File: config.mk
export PLATFORM = asap7
export DESIGN_NAME = hex_line_tx
export DESIGN_NICKNAME = d
export VERILOG_FILES = /design/src/rtl/hex_line_tx_pkg.sv /design/src/rtl/hex_nibble_ascii.sv /design/src/rtl/hex_line_tx.sv
export SDC_FILE = /design/constraint.sdc
export NUM_CORES = 1
export LEC_CHECK = 0
export ABC_CLOCK_PERIOD_IN_PS = 550
export BUFFER_PORTS_ARGS = -buffer_cell BUFx2_ASAP7_75t_R
export CORE_MARGIN = 2
export CORE_UTILIZATION = 31
export CORNER = TC
export DETAILED_ROUTE_END_ITERATION = 6
export PLACE_DENSITY_LB_ADDON = 0.1
export SYNTH_ARGS = -nofsm -noshare
export SYNTH_HDL_FRONTEND = slang
export SYNTH_HIERARCHICAL = 1
export SYNTH_MINIMUM_KEEP_SIZE = 0
export SYNTH_SLANG_ARGS = --single-unit
File: constraint.sdc
# times in ps, capacitances in fF
create_clock -name clk -period 550 [get_ports clk]
set_input_delay 27.5 -clock clk [delete_from_list [all_inputs] [get_ports clk]]
set_output_delay 27.5 -clock clk [all_outputs]
set_load 1 [all_outputs]
File: src/rtl/hex_line_tx_pkg.sv
// Shared constants and state encoding for the hex line printer.
// Kept separate so other debug printers can reuse the ASCII values.
package hex_line_tx_pkg;

   localparam logic [7:0] CR      = 8'h0D;
   localparam logic [7:0] LF      = 8'h0A;
   localparam logic [7:0] ASCII_0 = 8'h30;
   localparam logic [7:0] ASCII_A = 8'h41;

   typedef enum logic [1:0] {
      IDLE,
      DIGIT,
      SEND_CR,
      SEND_LF
   } state_t;

endpackage

File: src/rtl/hex_nibble_ascii.sv
// Combinational 4-bit value to uppercase ASCII hex digit.
// Reusable by any printer that needs a single hex character.
module hex_nibble_ascii
   import hex_line_tx_pkg::*;
(
   input  logic [3:0] i_nibble,
   output logic [7:0] o_ascii
);

   // 0-9 map onto '0'.., 10-15 map onto 'A'..
   always_comb begin
      if (i_nibble < 4'd10) begin
         o_ascii = ASCII_0 + {4'b0000, i_nibble};
      end else begin
         o_ascii = ASCII_A + {4'b0000, i_nibble - 4'd10};
      end
   end

endmodule

File: src/rtl/hex_line_tx.sv
// Prints one WIDTH-bit word as uppercase hex, MSB first,
// optionally followed by CR LF, into a uart_tx byte port.
module hex_line_tx
   import hex_line_tx_pkg::*;
#(
   parameter int WIDTH   = 32,
   parameter int NEWLINE = 1
) (
   input  logic             clk,
   input  logic             reset,
   input  logic [WIDTH-1:0] data_in,
   input  logic             data_in_strobe,
   output logic             data_in_ready,
   output logic             dropped,
   output logic [7:0]       uart_data,
   output logic             uart_data_strobe,
   input  logic             uart_ready
);

   localparam int NDIG = WIDTH / 4;
   localparam int IW   = (NDIG > 1) ? $clog2(NDIG) : 1;
   localparam logic [IW-1:0] LAST = IW'(NDIG - 1);

   state_t           r_state;
   logic [WIDTH-1:0] r_word;
   logic [IW-1:0]    r_idx;
   logic [7:0]       r_data;
   logic             r_stb;
   logic             r_drop;

   state_t           w_state_nx;
   logic [WIDTH-1:0] w_word_nx;
   logic [IW-1:0]    w_idx_nx;
   logic [7:0]       w_data_nx;
   logic             w_stb_nx;
   logic             w_drop_nx;
   logic             w_issue;
   logic [3:0]       w_nibble;
   logic [7:0]       w_ascii;

   assign w_nibble = r_word[{r_idx, 2'b00} +: 4];

   hex_nibble_ascii u_nib (
      .i_nibble (w_nibble),
      .o_ascii  (w_ascii)
   );

   // The strobe guard hides uart_tx's one-cycle lag in dropping ready.
   assign w_issue = uart_ready && !r_stb;

   assign data_in_ready    = (r_state == IDLE);
   assign dropped          = r_drop;
   assign uart_data        = r_data;
   assign uart_data_strobe = r_stb;

   // State, word, digit index and output byte registers.
   always_ff @(posedge clk or negedge reset) begin
      if (!reset) begin
         r_state <= IDLE;
         r_word  <= '0;
         r_idx   <= '0;
         r_data  <= 8'h00;
         r_stb   <= 1'b0;
         r_drop  <= 1'b0;
      end else begin
         r_state <= w_state_nx;
         r_word  <= w_word_nx;
         r_idx   <= w_idx_nx;
         r_data  <= w_data_nx;
         r_stb   <= w_stb_nx;
         r_drop  <= w_drop_nx;
      end
   end

   // Next-state: accept in IDLE, otherwise issue one byte per free slot.
   always_comb begin
      w_state_nx = r_state;
      w_word_nx  = r_word;
      w_idx_nx   = r_idx;
      w_data_nx  = r_data;
      w_stb_nx   = 1'b0;
      w_drop_nx  = data_in_strobe && (r_state != IDLE);
      unique case (r_state)
         IDLE: begin
            if (data_in_strobe) begin
               w_word_nx  = data_in;
               w_idx_nx   = LAST;
               w_state_nx = DIGIT;
            end
         end
         DIGIT: begin
            if (w_issue) begin
               w_data_nx = w_ascii;
               w_stb_nx  = 1'b1;
               if (r_idx == '0) begin
                  w_state_nx = (NEWLINE != 0) ? SEND_CR : IDLE;
               end else begin
                  w_idx_nx = r_idx - IW'(1);
               end
            end
         end
         SEND_CR: begin
            if (w_issue) begin
               w_data_nx  = CR;
               w_stb_nx   = 1'b1;
               w_state_nx = SEND_LF;
            end
         end
         SEND_LF: begin
            if (w_issue) begin
               w_data_nx  = LF;
               w_stb_nx   = 1'b1;
               w_state_nx = IDLE;
            end
         end
         default: begin
            w_state_nx = IDLE;
         end
      endcase
   end

endmodule
# Word level (Yosys, flattened, before mapping)

Index checks and enable logic that the tools add are counted.
Widths: inputs -> output; s select.

Reduce and logical (&&, ||, !) cells: 13
$add $sub $neg: 4
Mux-type cells: 17
Shifts and indexed selects: 1
Magnitude comparators: 1
Equality and inequality tests: 9

Operator list:

| operator            | number |
|---|---|
| $mux 8              | 4 |
| $shiftx 32x6->4     | 1 |
| $pmux 8 s3          | 1 |
| $ne 2x2->1 const B  | 6 |
| $mux 2              | 5 |
| $mux 3              | 3 |
| $add 7x4->8 const A | 1 |
| $pmux 2 s4          | 1 |
| $reduce_and 4->1    | 2 |
| $add 6x4->7 const A | 1 |
| $pmux 3 s2          | 1 |
| $reduce_and 5->1    | 1 |
| $eq 2x2->1 const B  | 2 |
| $lt 4x4->1 const B  | 1 |
| $reduce_bool 2->1   | 2 |
| $sub 4x4->4 const B | 1 |
| $logic_not 3->1     | 1 |
| $reduce_bool 3->1   | 1 |
| $reduce_or 3->1     | 1 |
| $sub 3x1->3 const B | 1 |
| $eq 2x1->1 const B  | 1 |
| $logic_and 1x1->1   | 2 |
| $logic_not 2->1     | 1 |
| $mux 1              | 2 |
| 2 further kinds     | 2 |

Bits in registers: 47
Input bits: 36
Word-level logic and storage cells: 51

# Logic depth before layout (Yosys ltp)

Gate-level depths: netlist of run 1.

Word-level depth: 6
Mapped depth: 12

# Hierarchy

Netlist of run 1, hierarchy kept.

By module, submodules not included:

| module           | cells an instance | area each (um^2) | instances |
|---|---|---|---|
| hex_line_tx      | 237               | 34.598           | 1 |
| hex_nibble_ascii | 15                | 1.327            | 1 |

# Worst setup path after synthesis of run 1

OpenSTA, ideal clock, no wires.

Path kind: register -> register
Start point: register r_idx[0]
End point: register r_data[1] (netlist: uart_data[1])
Arrival time: 300.1 ps
Stages on the path, launching flop included: 12
Path buffers: 2
Setup slack: 229.6 ps
Library setup time: 20.3 ps
Cells stage by stage: DFFASRHQNx1 -> BUFx3 -> BUFx3 -> NAND2x1 -> OA211x2 -> OR3x1 -> OA21x2 -> INVx1 -> AND4x2 -> AO21x1 -> OR2x2 -> AO22x1

Longest elaborated chain between the ends: 6
Elaborated cells on any way between the ends: 8
Those cells by class: add/sub: 3; order compare: 1; shift: 1; mux: 3

Ends and longest elaborated chain:

| element                  | RTL line               | text |
|---|---|---|
| start: declaration       | hex_line_tx.sv:26      | `logic [IW-1:0] r_idx;` |
| start signal: assignment | hex_line_tx.sv:68      | `r_idx <= w_idx_nx;` |
| $shiftx 32x6->4 (*)      | hex_line_tx.sv:41      | `assign w_nibble = r_word[{r_idx, 2'b00} +: 4];` |
| net w_nibble[1]          | hex_line_tx.sv:38      | `logic [3:0] w_nibble;` |
| $sub 4x4->4              | hex_nibble_ascii.sv:15 | `o_ascii = ASCII_A + {4'b0000, i_nibble - 4'd10};` |
| $add 7x4->8              | hex_nibble_ascii.sv:15 |  |
| $mux 8 (*)               | hex_nibble_ascii.sv:12 | `if (i_nibble < 4'd10) begin` |
| net w_ascii[1]           | hex_line_tx.sv:39      | `logic [7:0] w_ascii;` |
| $mux 8 (*)               | hex_line_tx.sv:92      | `if (w_issue) begin` |
| $pmux 8 s3 (*)           | hex_line_tx.sv:83      | `unique case (r_state)` |
| end signal: assignment   | hex_line_tx.sv:69      | `r_data <= w_data_nx;` |
| end: declaration         | hex_line_tx.sv:27      | `logic [7:0] r_data;` |

The timed path passes the listed nets; every way through them passes the cells marked *. The select of a mux whose other input is x is not followed.
A chain may end at the register's enable or synchronous reset.

# Worst setup path in the final report of run 1

Start point: register r_idx[1]
End point: register r_data[1] (netlist: uart_data[1])

The elaborated chain is that of the path after synthesis.

==> results of run 1 <==
flip-flops by register name, summed over array words and instances, names as in the netlist:
register          count
dropped               1
r_idx                 3
uart_data_strobe      1
uart_data             8
r_state               2
r_word               32
Yosys cell counts (all sizes together) (2+ instances only):
library cell  number  area (um2)
NAND2             16       1.400
OR2                9      0.7873
OAI21              7      0.8165
AO32               3      0.3499
NOR2              23       2.012
OR3                5      0.4374
BUF               20       1.808
AO21              36       3.149
OA211             13       1.516
DFFASRHQN         47       17.82
OA21              10       1.021
XNOR2              2      0.3499
AND3               2      0.1750
AO22               5      0.6561
AND4               2      0.2187
INV               33       1.487
AND2              11       1.021
layer usage:
layer	track usage, %	share of wire [%]	up-vias
M7	0	0	-
M6	0	0	0
M5	2.057	6.1	0
M4	1.352	6.3	32
M3	7.837	46	87
M2	9.515	41	1369
M1	-	-	1011
cells by family (layout without fill, tap and decap cells):
| family | count (synthesis) | in the layout |
|---|---|---|
| XOR/XNOR | 2 | 2 |
| other | 2 | 48 |
| AND/OR/NAND/NOR | 71 | 71 |
| buffers and inverters | 53 | 128 |
| AO/OA/AOI/OAI | 77 | 77 |
| flip-flops | 47 | 47 |
what timing repair did:
item	CTS	global route
hold buffers	28	11
endpoints found under the setup margin	0	0
endpoints found under the hold margin	27	11
area by class of cell:
class                      count  share of cell area, %
multi-input combinational    150                  32.16
clock inverter                 1                 0.1592
tie                           48                  4.585
clock buffer                   7                  1.942
timing repair buffer          87                  14.04
tap                           78                  4.967
inverter                      33                  3.247
sequential                    47                  38.90
cell usage in the layout (no fill, tap or decap), drive strengths merged:
cell,n
AND3,2
OR3,5
OR4,1
AND2,11
AO21,36
OA211,13
AND4,2
NAND3,1
TIELO,1
INV,34
OA21,10
AO222,1
BUF,94
DFFASRHQN,47
XNOR2,2
OR5,1
TIEHI,47
OAI21,7
AOI21,1
AO22,5
AOI22,1
AO32,3
NAND2,16
NOR2,23
OR2,9
worst reg2reg max path, stage by stage (launching register included):
cell and delay, ps:
DFFASRHQNx1 124, INVx2 51, OA211x2 57, OR3x1 29
OA21x2 21, INVx1 14, AND4x2 35, AO21x1 16
OR2x2 17, AO22x1 21
through the flow:
stage	total power [mW]	hold slack, ps	utilization, %	cells
after detailed placement	0.4885	52.23	37.30	404
final	0.5504	2.293	40.68	451
after floorplan	0.4659	6.337	-	298
after global placement	0.4872	52.08	37.30	404
after global routing	0.5764	0.2480	40.68	451
after CTS	0.5549	0.1234	39.96	440
how the worst max path moves through the flow:
stage | startpoint | endpoint | slack, ps | cells past startpoint
2_1_floorplan | r_idx[0]$_DFFE_PN0P_ | uart_data[1]$_DFFE_PN0P_ | 230 | 11
3_3_place_gp | r_idx[1]$_DFFE_PN0P_ | uart_data[1]$_DFFE_PN0P_ | 157 | 9
3_5_place_dp | r_idx[1]$_DFFE_PN0P_ | uart_data[1]$_DFFE_PN0P_ | 151 | 9
4_1_cts | r_idx[1]$_DFFE_PN0P_ | uart_data[1]$_DFFE_PN0P_ | 148 | 9
5_1_grt | r_idx[1]$_DFFE_PN0P_ | uart_data[1]$_DFFE_PN0P_ | 131 | 9
6_report | r_idx[1]$_DFFE_PN0P_ | uart_data[1]$_DFFE_PN0P_ | 148 | 9
report_power, final:
| group | internal, mW | switching [mW] |
|---|---|---|
| registers | 0.169 | 0.0444 |
| clock network | 0.0309 | 0.0326 |
| logic | 0.147 | 0.127 |
==> results by group, run 1 <==
Synth
  • Synth Cell Area: 35.93 um2
  • Synth warnings: 33
  • Most used flip-flop cell after synthesis: DFFASRHQNx1
  • Syn Inst Count: 252
  • Simple-Gate Fraction of Synth Area: 17.90%
  • Largest family of logic cells by synthesized area: compound AO/OA/AOI/OAI gates
  • Adder-Cell Fraction of Synth Area: 0%
  • Netlist cell types: 31
  • XOR/XNOR share of the synthesized area: less than 1%
  • Ys async rst share: 100.0%
  • Compound-gate portion of the synthesized area: 22.12%
  • Post-synthesis sequential area ratio: 49.59%
  • Flop and latch count out of synthesis: 47
  • Avg Synthesized Cell Area: 0.1426 um2

Finish
  • Fillers: between 600 and 700
  • Multi-input gate area: 14.73 um2
  • Area grow syn2layout: 27.48%
  • FF/Latch Area: about 18 um2
  • Final #Nets: between 400 and 500
  • Share of layout cells above drive strength 1: 38.34%
  • Design Area, Final: 45.80 um2
  • Antenna Cells: 0

Worst setup path
  • CP max FO: 20
  • Worst reg2reg startpoint: r_idx[1]$_DFFE_PN0P_
  • WS Path Type: reg -> reg
  • CP delay by family, top: flip-flops
  • Startpoint types: register
  • Flop-to-flop setup slack: 148 ps
  • Worst path cell trace: INVx2 > OA211x2 > OR3x1 > OA21x2 > INVx1 > AND4x2 > AO21x1 > OR2x2 > AO22x1
  • Crit end category: register
  • Reg-to-Reg End: uart_data[1]$_DFFE_PN0P_
  • Arrival time worst endpoint: between 400 and 500 ps
  • Crit path required time: 592 ps
  • R2r worst-path depth: 9
  • Largest stage delay on the critical path: 124 ps
  • Buf/Inv on CP: 2
  • Slowest cell on the critical path: DFFASRHQNx1

Global route
  • Largest net degree at the start of global routing: 48
  • Vias in the first global route: 2408
  • First-pass GRT wire length: around 1200 um
  • Global route overflow: 0
  • GRT Overall Usage: under 10%

Timing
  • Max Fclk: about 2500 MHz
  • Final Hold Violating Endpoints: 0
  • Fin crit period: roughly 400 ps
  • Final period util: roughly 73%
  • RSZ-0062 raised after global routing: no
  • Final worst slack: 148.2 ps
  • Worst rel slew slack: 33.28%
  • Final setup TNS: 0 ps
  • Slew Viols, Final: 0
  • Clock Skew: 4.000 ps
  • Final setup viols: 0
  • Worst-Margin Slew: 213.5 ps

Clocking
  • Clock sink count: 47
  • Root buf cell: BUFx4
  • Inserted Clock Buffers: 5
  • Clock-pin slew on the worst setup and hold paths: 28 ps
  • Postcts setup bufs: 0
  • H-Tree Depth: 2
  • CTS tree: built
  • Clock Latency Late Sink: 59 ps
  • Post-CTS sizing: 0
  • Clk buf depth: 2

Route
  • M2 Routed Length: 307 um
  • Average wire per standard cell: 1.645 um
  • Vias per cell: 5.541
  • Post-DRT Antenna Nets: 0
  • Routed M3 length: 340 um
  • DRC: 0
  • Routed wl M4: 47 um
  • WL final: 742 um
  • Drt initial violations: 57
  • Drt pass-1 iters: 2
  • Vias: about 2500

Floorplan
  • Die Area: approximately 220 um2
  • Die width: 14.77 um
  • Die height: ~15 um
  • Starting Density: 31.91%
  • Num rows: 39
  • IO Pins: 47
  • Core Area: between 100 and 150 um2

Min path
  • Hold depth: 3
  • Min-delay src: data_in[22]
  • Hold path endpoint: r_word[22]$_DFFE_PN0P_
  • Min-Delay Path Class: in -> reg

Place
  • Dpl ws: ~150 ps
  • Area after DPL: roughly 42 um2
  • DP Wirelength: 549.8 um
  • Port Buffers: 46
  • RePlAce Congestion: 0.5427

Pwr
  • LEAKAGE: 28.66 nW
  • Power density over the cells: roughly 12000 nW/um2
  • Worst VDD drop: about 0.0035 V

Run status
  • Status: finished clean

Run
  • # Max-Cap Violations: 0
Power figures use the tool's default switching activity.
==> inputs of run 2 (changes only) <==
--- a/config.mk
+++ b/config.mk
@@ -5,7 +5,8 @@
 export SDC_FILE = /design/constraint.sdc
 export NUM_CORES = 1
 export LEC_CHECK = 0
-export ABC_CLOCK_PERIOD_IN_PS = 550
+export ABC_AREA = 1
+export ABC_CLOCK_PERIOD_IN_PS = 375
 export BUFFER_PORTS_ARGS = -buffer_cell BUFx2_ASAP7_75t_R
 export CORE_MARGIN = 2
 export CORE_UTILIZATION = 31
==> constraint.sdc (replaced) <==
# times in ps, capacitances in fF
create_clock -name clk -period 375 [get_ports clk]
set_input_delay 18.75 -clock clk [delete_from_list [all_inputs] [get_ports clk]]
set_output_delay 18.75 -clock clk [all_outputs]
set_load 1 [all_outputs]
==> results by group, run 2 <==
Worst setup path
  • Worst path cell trace: INVx1 > OR2x2 > AOI21x1 > OAI21x1 > NAND2x1 > OAI21x1 > XOR2x1 > AND2x2 > OA22x2
  • Largest stage delay on the critical path: about 64 ps
  • Crit end category: register
  • Flop-to-flop setup slack: about 32 ps
  • Startpoint types: register
  • Worst reg2reg startpoint: r_idx[0]$_DFFE_PN0P_
  • WS Path Type: reg -> reg
  • R2r worst-path depth: 9
  • WP depth: 9
  • CP delay by family, top: simple AND/OR/NAND/NOR gates
  • CP max FO: 13
  • Slowest cell on the critical path: DFFASRHQNx1
  • Reg-to-Reg End: uart_data[0]$_DFFE_PN0P_
  • CP most frequent cell: OAI21x1
  • Crit path required time: 416 ps
  • Arrival time worst endpoint: 384 ps
  • Buf/Inv on CP: 1

Clocking
  • H-Tree Depth: 2
  • Clock Latency Late Sink: 58 ps
  • Clock sink count: 47
  • Postcts setup bufs: 0
  • Root buf cell: BUFx4
  • Clk buf depth: 2
  • CTS tree: built
  • Clock-pin slew on the worst setup and hold paths: 27 ps
  • Post-CTS sizing: 0
  • Inserted Clock Buffers: 5
  • Cts hold-fix bufs: 66

Synth
  • Netlist cell types: 34
  • Synth warnings: 33
  • Yosys top cell by area: DFFASRHQNx1
  • Top cells by count, synth: 47 x DFFASRHQNx1, 33 x NOR2x1, 27 x AO21x2
  • Avg Synthesized Cell Area: about 0.15 um2
  • Synth Cell Area: 40.08 um2
  • Share of the synthesized area in the top cell type: ~44%
  • Post-synthesis sequential area ratio: around 44%
  • Synth area leaders: DFFASRHQNx1 44%, NOR2x1 7.2%, AO21x2 6.9%
  • Most frequent cell after synthesis: DFFASRHQNx1
  • Ys async rst share: 100.0%
  • Flop and latch count out of synthesis: 47
  • Most used flip-flop cell after synthesis: DFFASRHQNx1
  • Syn Inst Count: 272

Place
  • RePlAce Congestion: 0.5184
  • DP Wirelength: 575.8 um
  • Dpl ws: approximately 39 ps
  • Cell count after placement: 435
  • Area after DPL: 46.32 um2
  • Port Buffers: 46

Run status
  • Failing checks: negative hold slack
  • Status: complete, but fails checks

Pwr
  • LEAKAGE: about 34 nW
  • Worst VDD drop: 0.005240 V
  • Total power: roughly 0.94 mW
  • Power density over the cells: 18070 nW/um2

Finish
  • Area grow syn2layout: 29.79%
  • Commonest non-fill, non-tap cell in the layout: BUFx2
  • Largest reg by FF count: r_word
  • Final #Nets: 462
  • Antenna Cells: 0
  • Multi-input gate area: 18.78 um2
  • Commonest non-fill, non-tap cells in the layout: 112 x BUFx2, 47 x DFFASRHQNx1, 47 x TIEHIx1
  • Post-Layout Cell Count: 508
  • Fin util: a little over two fifths
  • Design Area, Final: 52.02 um2
  • FF/Latch Area: 17.82 um2
  • Max reg flops: 32
  • Fillers: ~670
  • Share of layout cells above drive strength 1: approximately 47%

Global route
  • First-pass GRT wire length: ~1300 um
  • Global route overflow: 0
  • GRT Overall Usage: 4.202%
  • M3 Resource Use GR: 8.064%
  • Global route hottest layer: M2
  • M2 usage: 9.267%
  • Vias in the first global route: around 2700
  • M4 Use GR: 1.609%
  • Largest net degree at the start of global routing: 48

Floorplan
  • Die width: about 15 um
  • Starting Density: 32.08%
  • Num rows: just over 40
  • Core Area: 124.9 um2
  • Die Area: around 240 um2
  • Die height: 15.37 um
  • IO Pins: 47

Timing
  • Min Hold Slack: -3.954 ps
  • Final setup TNS: 0 ps
  • Worst-Margin Slew: 213.4 ps
  • Clock Skew: 4.016 ps
  • RSZ-0062 raised after global routing: no
  • Final worst slack: 32.45 ps
  • Final Hold Violating Endpoints: 3
  • Max Fclk: 2919 MHz
  • Worst rel slew slack: 33.32%
  • Fin crit period: 342.6 ps
  • Final period util: 91.35%
  • Final setup viols: 0
  • Slew Viols, Final: 0

Route
  • Routed wl M4: roughly 47 um
  • WL final: approximately 770 um
  • Vias: between 2000 and 3000
  • Average wire per standard cell: roughly 1.5 um
  • DRC: 0
  • Drt initial violations: 25
  • Routed M3 length: 359 um
  • Post-DRT Antenna Nets: 0
  • Vias per cell: 5.276
  • M2 Routed Length: 328 um
  • Drt pass-1 iters: 3

Min path
  • Min-Delay Path Class: in -> async

Run
  • # Max-Cap Violations: 0
==> run 2: layer usage <==
metal  share of wire, %  vias up
M3                   47       79
M4                  6.1       25
M7                    0        -
M6                    0        0
M1                    -     1118
M2                   42     1458
M5                  4.7        0
==> run 2: power breakdown <==
group / leakage (nW) / switching (mW) / internal (mW)
clock: 1.14 / 0.0458 / 0.0443
combinational: 24.4 / 0.285 / 0.257
sequential: 8.05 / 0.0608 / 0.247
total: 33.6 / 0.392 / 0.548
==> run 2: worst reg2reg max path, delay by kind of cell (launching register included) <==
kind                   cells  stage delay [ps]
flip-flops                 1               64
buffers and inverters      1               59
AO/OA/AOI/OAI              4               85
AND/OR/NAND/NOR            3               90
XOR/XNOR                   1               29
==> run 2: worst max path at each step <==
stage | from | to | slack [ps]
after floorplan | r_idx[0]$_DFFE_PN0P_ | uart_data[0]$_DFFE_PN0P_ | 51
after detailed placement | r_idx[0]$_DFFE_PN0P_ | uart_data[0]$_DFFE_PN0P_ | 39
after global placement | r_idx[0]$_DFFE_PN0P_ | uart_data[0]$_DFFE_PN0P_ | 43
final | r_idx[0]$_DFFE_PN0P_ | uart_data[0]$_DFFE_PN0P_ | 32
after CTS | r_idx[0]$_DFFE_PN0P_ | uart_data[0]$_DFFE_PN0P_ | 32
after global routing | r_idx[0]$_DFFE_PN0P_ | uart_data[0]$_DFFE_PN0P_ | 20
==> run 2: cells by family after synthesis <==
| group | synth area share [%] |
|---|---|
| buffers and inverters | 8.476 |
| DFF | 44.45 |
| AOI/OAI and AO/OA | 21.35 |
| xor gates and xnor gates | 1.237 |
| and+or+nand+nor | 24.26 |
| other | 0.2183 |
==> run 2: area by class of cell <==
class                   count  area share [%]
clock buffers               7           1.710
inverters                  28           2.719
multi-input cells         180           36.10
flip-flops and latches     47           34.25
well taps                  82           4.596
tie cells                  48           4.036
repair buffers            116           16.59
==> inputs of run 3 (changes only) <==
--- a/config.mk
+++ b/config.mk
@@ -8,7 +8,7 @@
 export ABC_AREA = 1
 export ABC_CLOCK_PERIOD_IN_PS = 375
 export BUFFER_PORTS_ARGS = -buffer_cell BUFx2_ASAP7_75t_R
-export CORE_MARGIN = 2
+export CORE_ASPECT_RATIO = 0.8
 export CORE_UTILIZATION = 31
 export CORNER = TC
 export DETAILED_ROUTE_END_ITERATION = 6
==> results by group, run 3 (synthesized netlist as in run 2, its figures left out) <==
Run status
  • Status: complete, but fails checks
  • Failing checks: negative hold slack

Clocking
  • Clock sink count: between 40 and 50
  • Clock-pin slew on the worst setup and hold paths: 26 ps
  • H-Tree Depth: 2
  • Clock Latency Late Sink: 59 ps
  • CTS tree: built
  • Inserted Clock Buffers: 5
  • Clk buf depth: 2
  • Postcts setup bufs: 0
  • Root buf cell: BUFx4
  • Post-CTS sizing: 0

Finish
  • Commonest non-fill, non-tap cells in the layout: 113 x BUFx2, 47 x DFFASRHQNx1, 47 x TIEHIx1
  • Design Area, Final: 51.72 um2
  • Post-Layout Cell Count: between 500 and 600
  • Max reg flops: 32
  • Area grow syn2layout: 29.03%
  • Commonest non-fill, non-tap cell in the layout: BUFx2
  • Share of layout cells above drive strength 1: 47.31%
  • Final #Nets: between 400 and 500
  • Largest reg by FF count: r_word
  • Fin util: 40.97%
  • Antenna Cells: 0
  • Fillers: 717

Timing
  • Min Hold Slack: -12.85 ps
  • Clock Skew: 3.680 ps
  • Worst-Margin Slew: between 200 and 250 ps
  • Final worst slack: between 30 and 40 ps
  • Final setup TNS: 0 ps
  • Max Fclk: 2922 MHz
  • Worst rel slew slack: a little under a quarter
  • RSZ-0062 raised after global routing: no
  • Final period util: 91.25%
  • Slew Viols, Final: 0
  • Fin crit period: 342.2 ps
  • Final setup viols: 0
  • Final Hold Violating Endpoints: 16

Route
  • Routed wl M4: 49 um
  • WL final: 759 um
  • DRC: 0
  • Vias per cell: 5.513
  • Drt initial violations: 39
  • Average wire per standard cell: 1.515 um
  • Post-DRT Antenna Nets: 0
  • Routed M3 length: 349 um
  • M2 Routed Length: 334 um
  • Drt pass-1 iters: 3
  • Vias: 2762

Worst setup path
  • Worst reg2reg startpoint: r_idx[0]$_DFFE_PN0P_
  • Crit end category: register
  • Crit path required time: approximately 420 ps
  • Worst path cell trace: INVx1 > OR2x2 > AOI21x1 > OAI21x1 > NAND2x1 > OAI21x1 > XOR2x1 > AND2x2 > OA22x2
  • CP most frequent cell: OAI21x1
  • Startpoint types: register
  • Slowest cell on the critical path: DFFASRHQNx1
  • R2r worst-path depth: 9
  • CP max FO: 13
  • Arrival time worst endpoint: 386 ps
  • Reg-to-Reg End: uart_data[0]$_DFFE_PN0P_
  • WS Path Type: reg -> reg
  • Flop-to-flop setup slack: 33 ps
  • Largest stage delay on the critical path: about 64 ps
  • CP Launch Point: r_idx[0]$_DFFE_PN0P_

Pwr
  • Seq pwr share: 32.6%
  • Sw Share: between 40% and 50%
  • P_int: 0.5473 mW
  • LEAKAGE: 33.32 nW
  • P_sw: 0.3951 mW
  • Worst VDD drop: 0.003392 V
  • Clk network pwr share: approximately a tenth
  • Logic pwr share: about 58%
  • Total power: 0.9424 mW
  • Power density over the cells: 18220 nW/um2

Floorplan
  • Core Area: 126.2 um2
  • Die Area: about 180 um2
  • Die height: 12.17 um
  • IO Pins: 47
  • Num rows: 37
  • Die width: 14.71 um
  • Starting Density: 31.75%

Place
  • Port Buffers: 46
  • DP Wirelength: roughly 540 um
  • RePlAce Congestion: between 0.5 and 0.6
  • Cell count after placement: 427
  • Dpl ws: 36.39 ps
  • Area after DPL: 45.97 um2

Global route
  • First-pass GRT wire length: 1285 um
  • Vias in the first global route: 2787
  • Largest net degree at the start of global routing: 64
  • Global route overflow: 0
  • GRT Overall Usage: 5.616%

Min path
  • Min-Delay Path Class: in -> async

Run
  • # Max-Cap Violations: 0
run 3: final cells by class:
type / instances / area, um2 / area share (%)
inverter: 28 / 1.414 / 2.735
clock buffer: 8 / 0.9331 / 1.804
sequential: 47 / 17.82 / 34.45
tie: 48 / 2.100 / 4.060
tap: 74 / 2.158 / 4.173
timing repair buffer: 116 / 8.515 / 16.46
multi-input combinational: 180 / 18.78 / 36.31
run 3: metal layers:
| metal | global-route usage [%] | share of wire, % |
|---|---|---|
| M2 | 13.24 | 44 |
| M3 | 10.27 | 46 |
| M4 | 2.367 | 6.5 |
| M5 | 1.919 | 3.4 |
| M6 | 0 | 0 |
| M7 | 0 | 0 |
run 3: worst max-delay path by stage:
stage | end | slack [ps] | cells past startpoint
2_1_floorplan | uart_data[0]$_DFFE_PN0P_ | 51 | 11
3_3_place_gp | uart_data[0]$_DFFE_PN0P_ | 41 | 9
3_5_place_dp | uart_data[0]$_DFFE_PN0P_ | 36 | 9
4_1_cts | uart_data[0]$_DFFE_PN0P_ | 31 | 9
5_1_grt | uart_data[0]$_DFFE_PN0P_ | 16 | 9
6_report | uart_data[0]$_DFFE_PN0P_ | 33 | 9
run 3: power groups by stage:
stage	registers [mW]	clock network [mW]	logic [mW]
finish	0.307	0.0921	0.543
global route	0.313	0.0997	0.576
CTS	0.309	0.0955	0.548
detailed placement	0.313	0	0.535
global placement	0.314	0	0.533
floorplan	0.297	0	0.516
run 3: repair_timing:
action | CTS | global route
hold buffers | 66 | 0
setup endpoints to repair | 0 | 0
endpoints found under the hold margin | 33 | 0
run 3: critical path: cells and delay by family, from the launching register on:
kind	cells	cell delay (ps)
AOI/OAI and AO/OA	4	85
xor gates and xnor gates	1	29
buffers and inverters	1	61
DFF	1	64
and+or+nand+nor	3	87
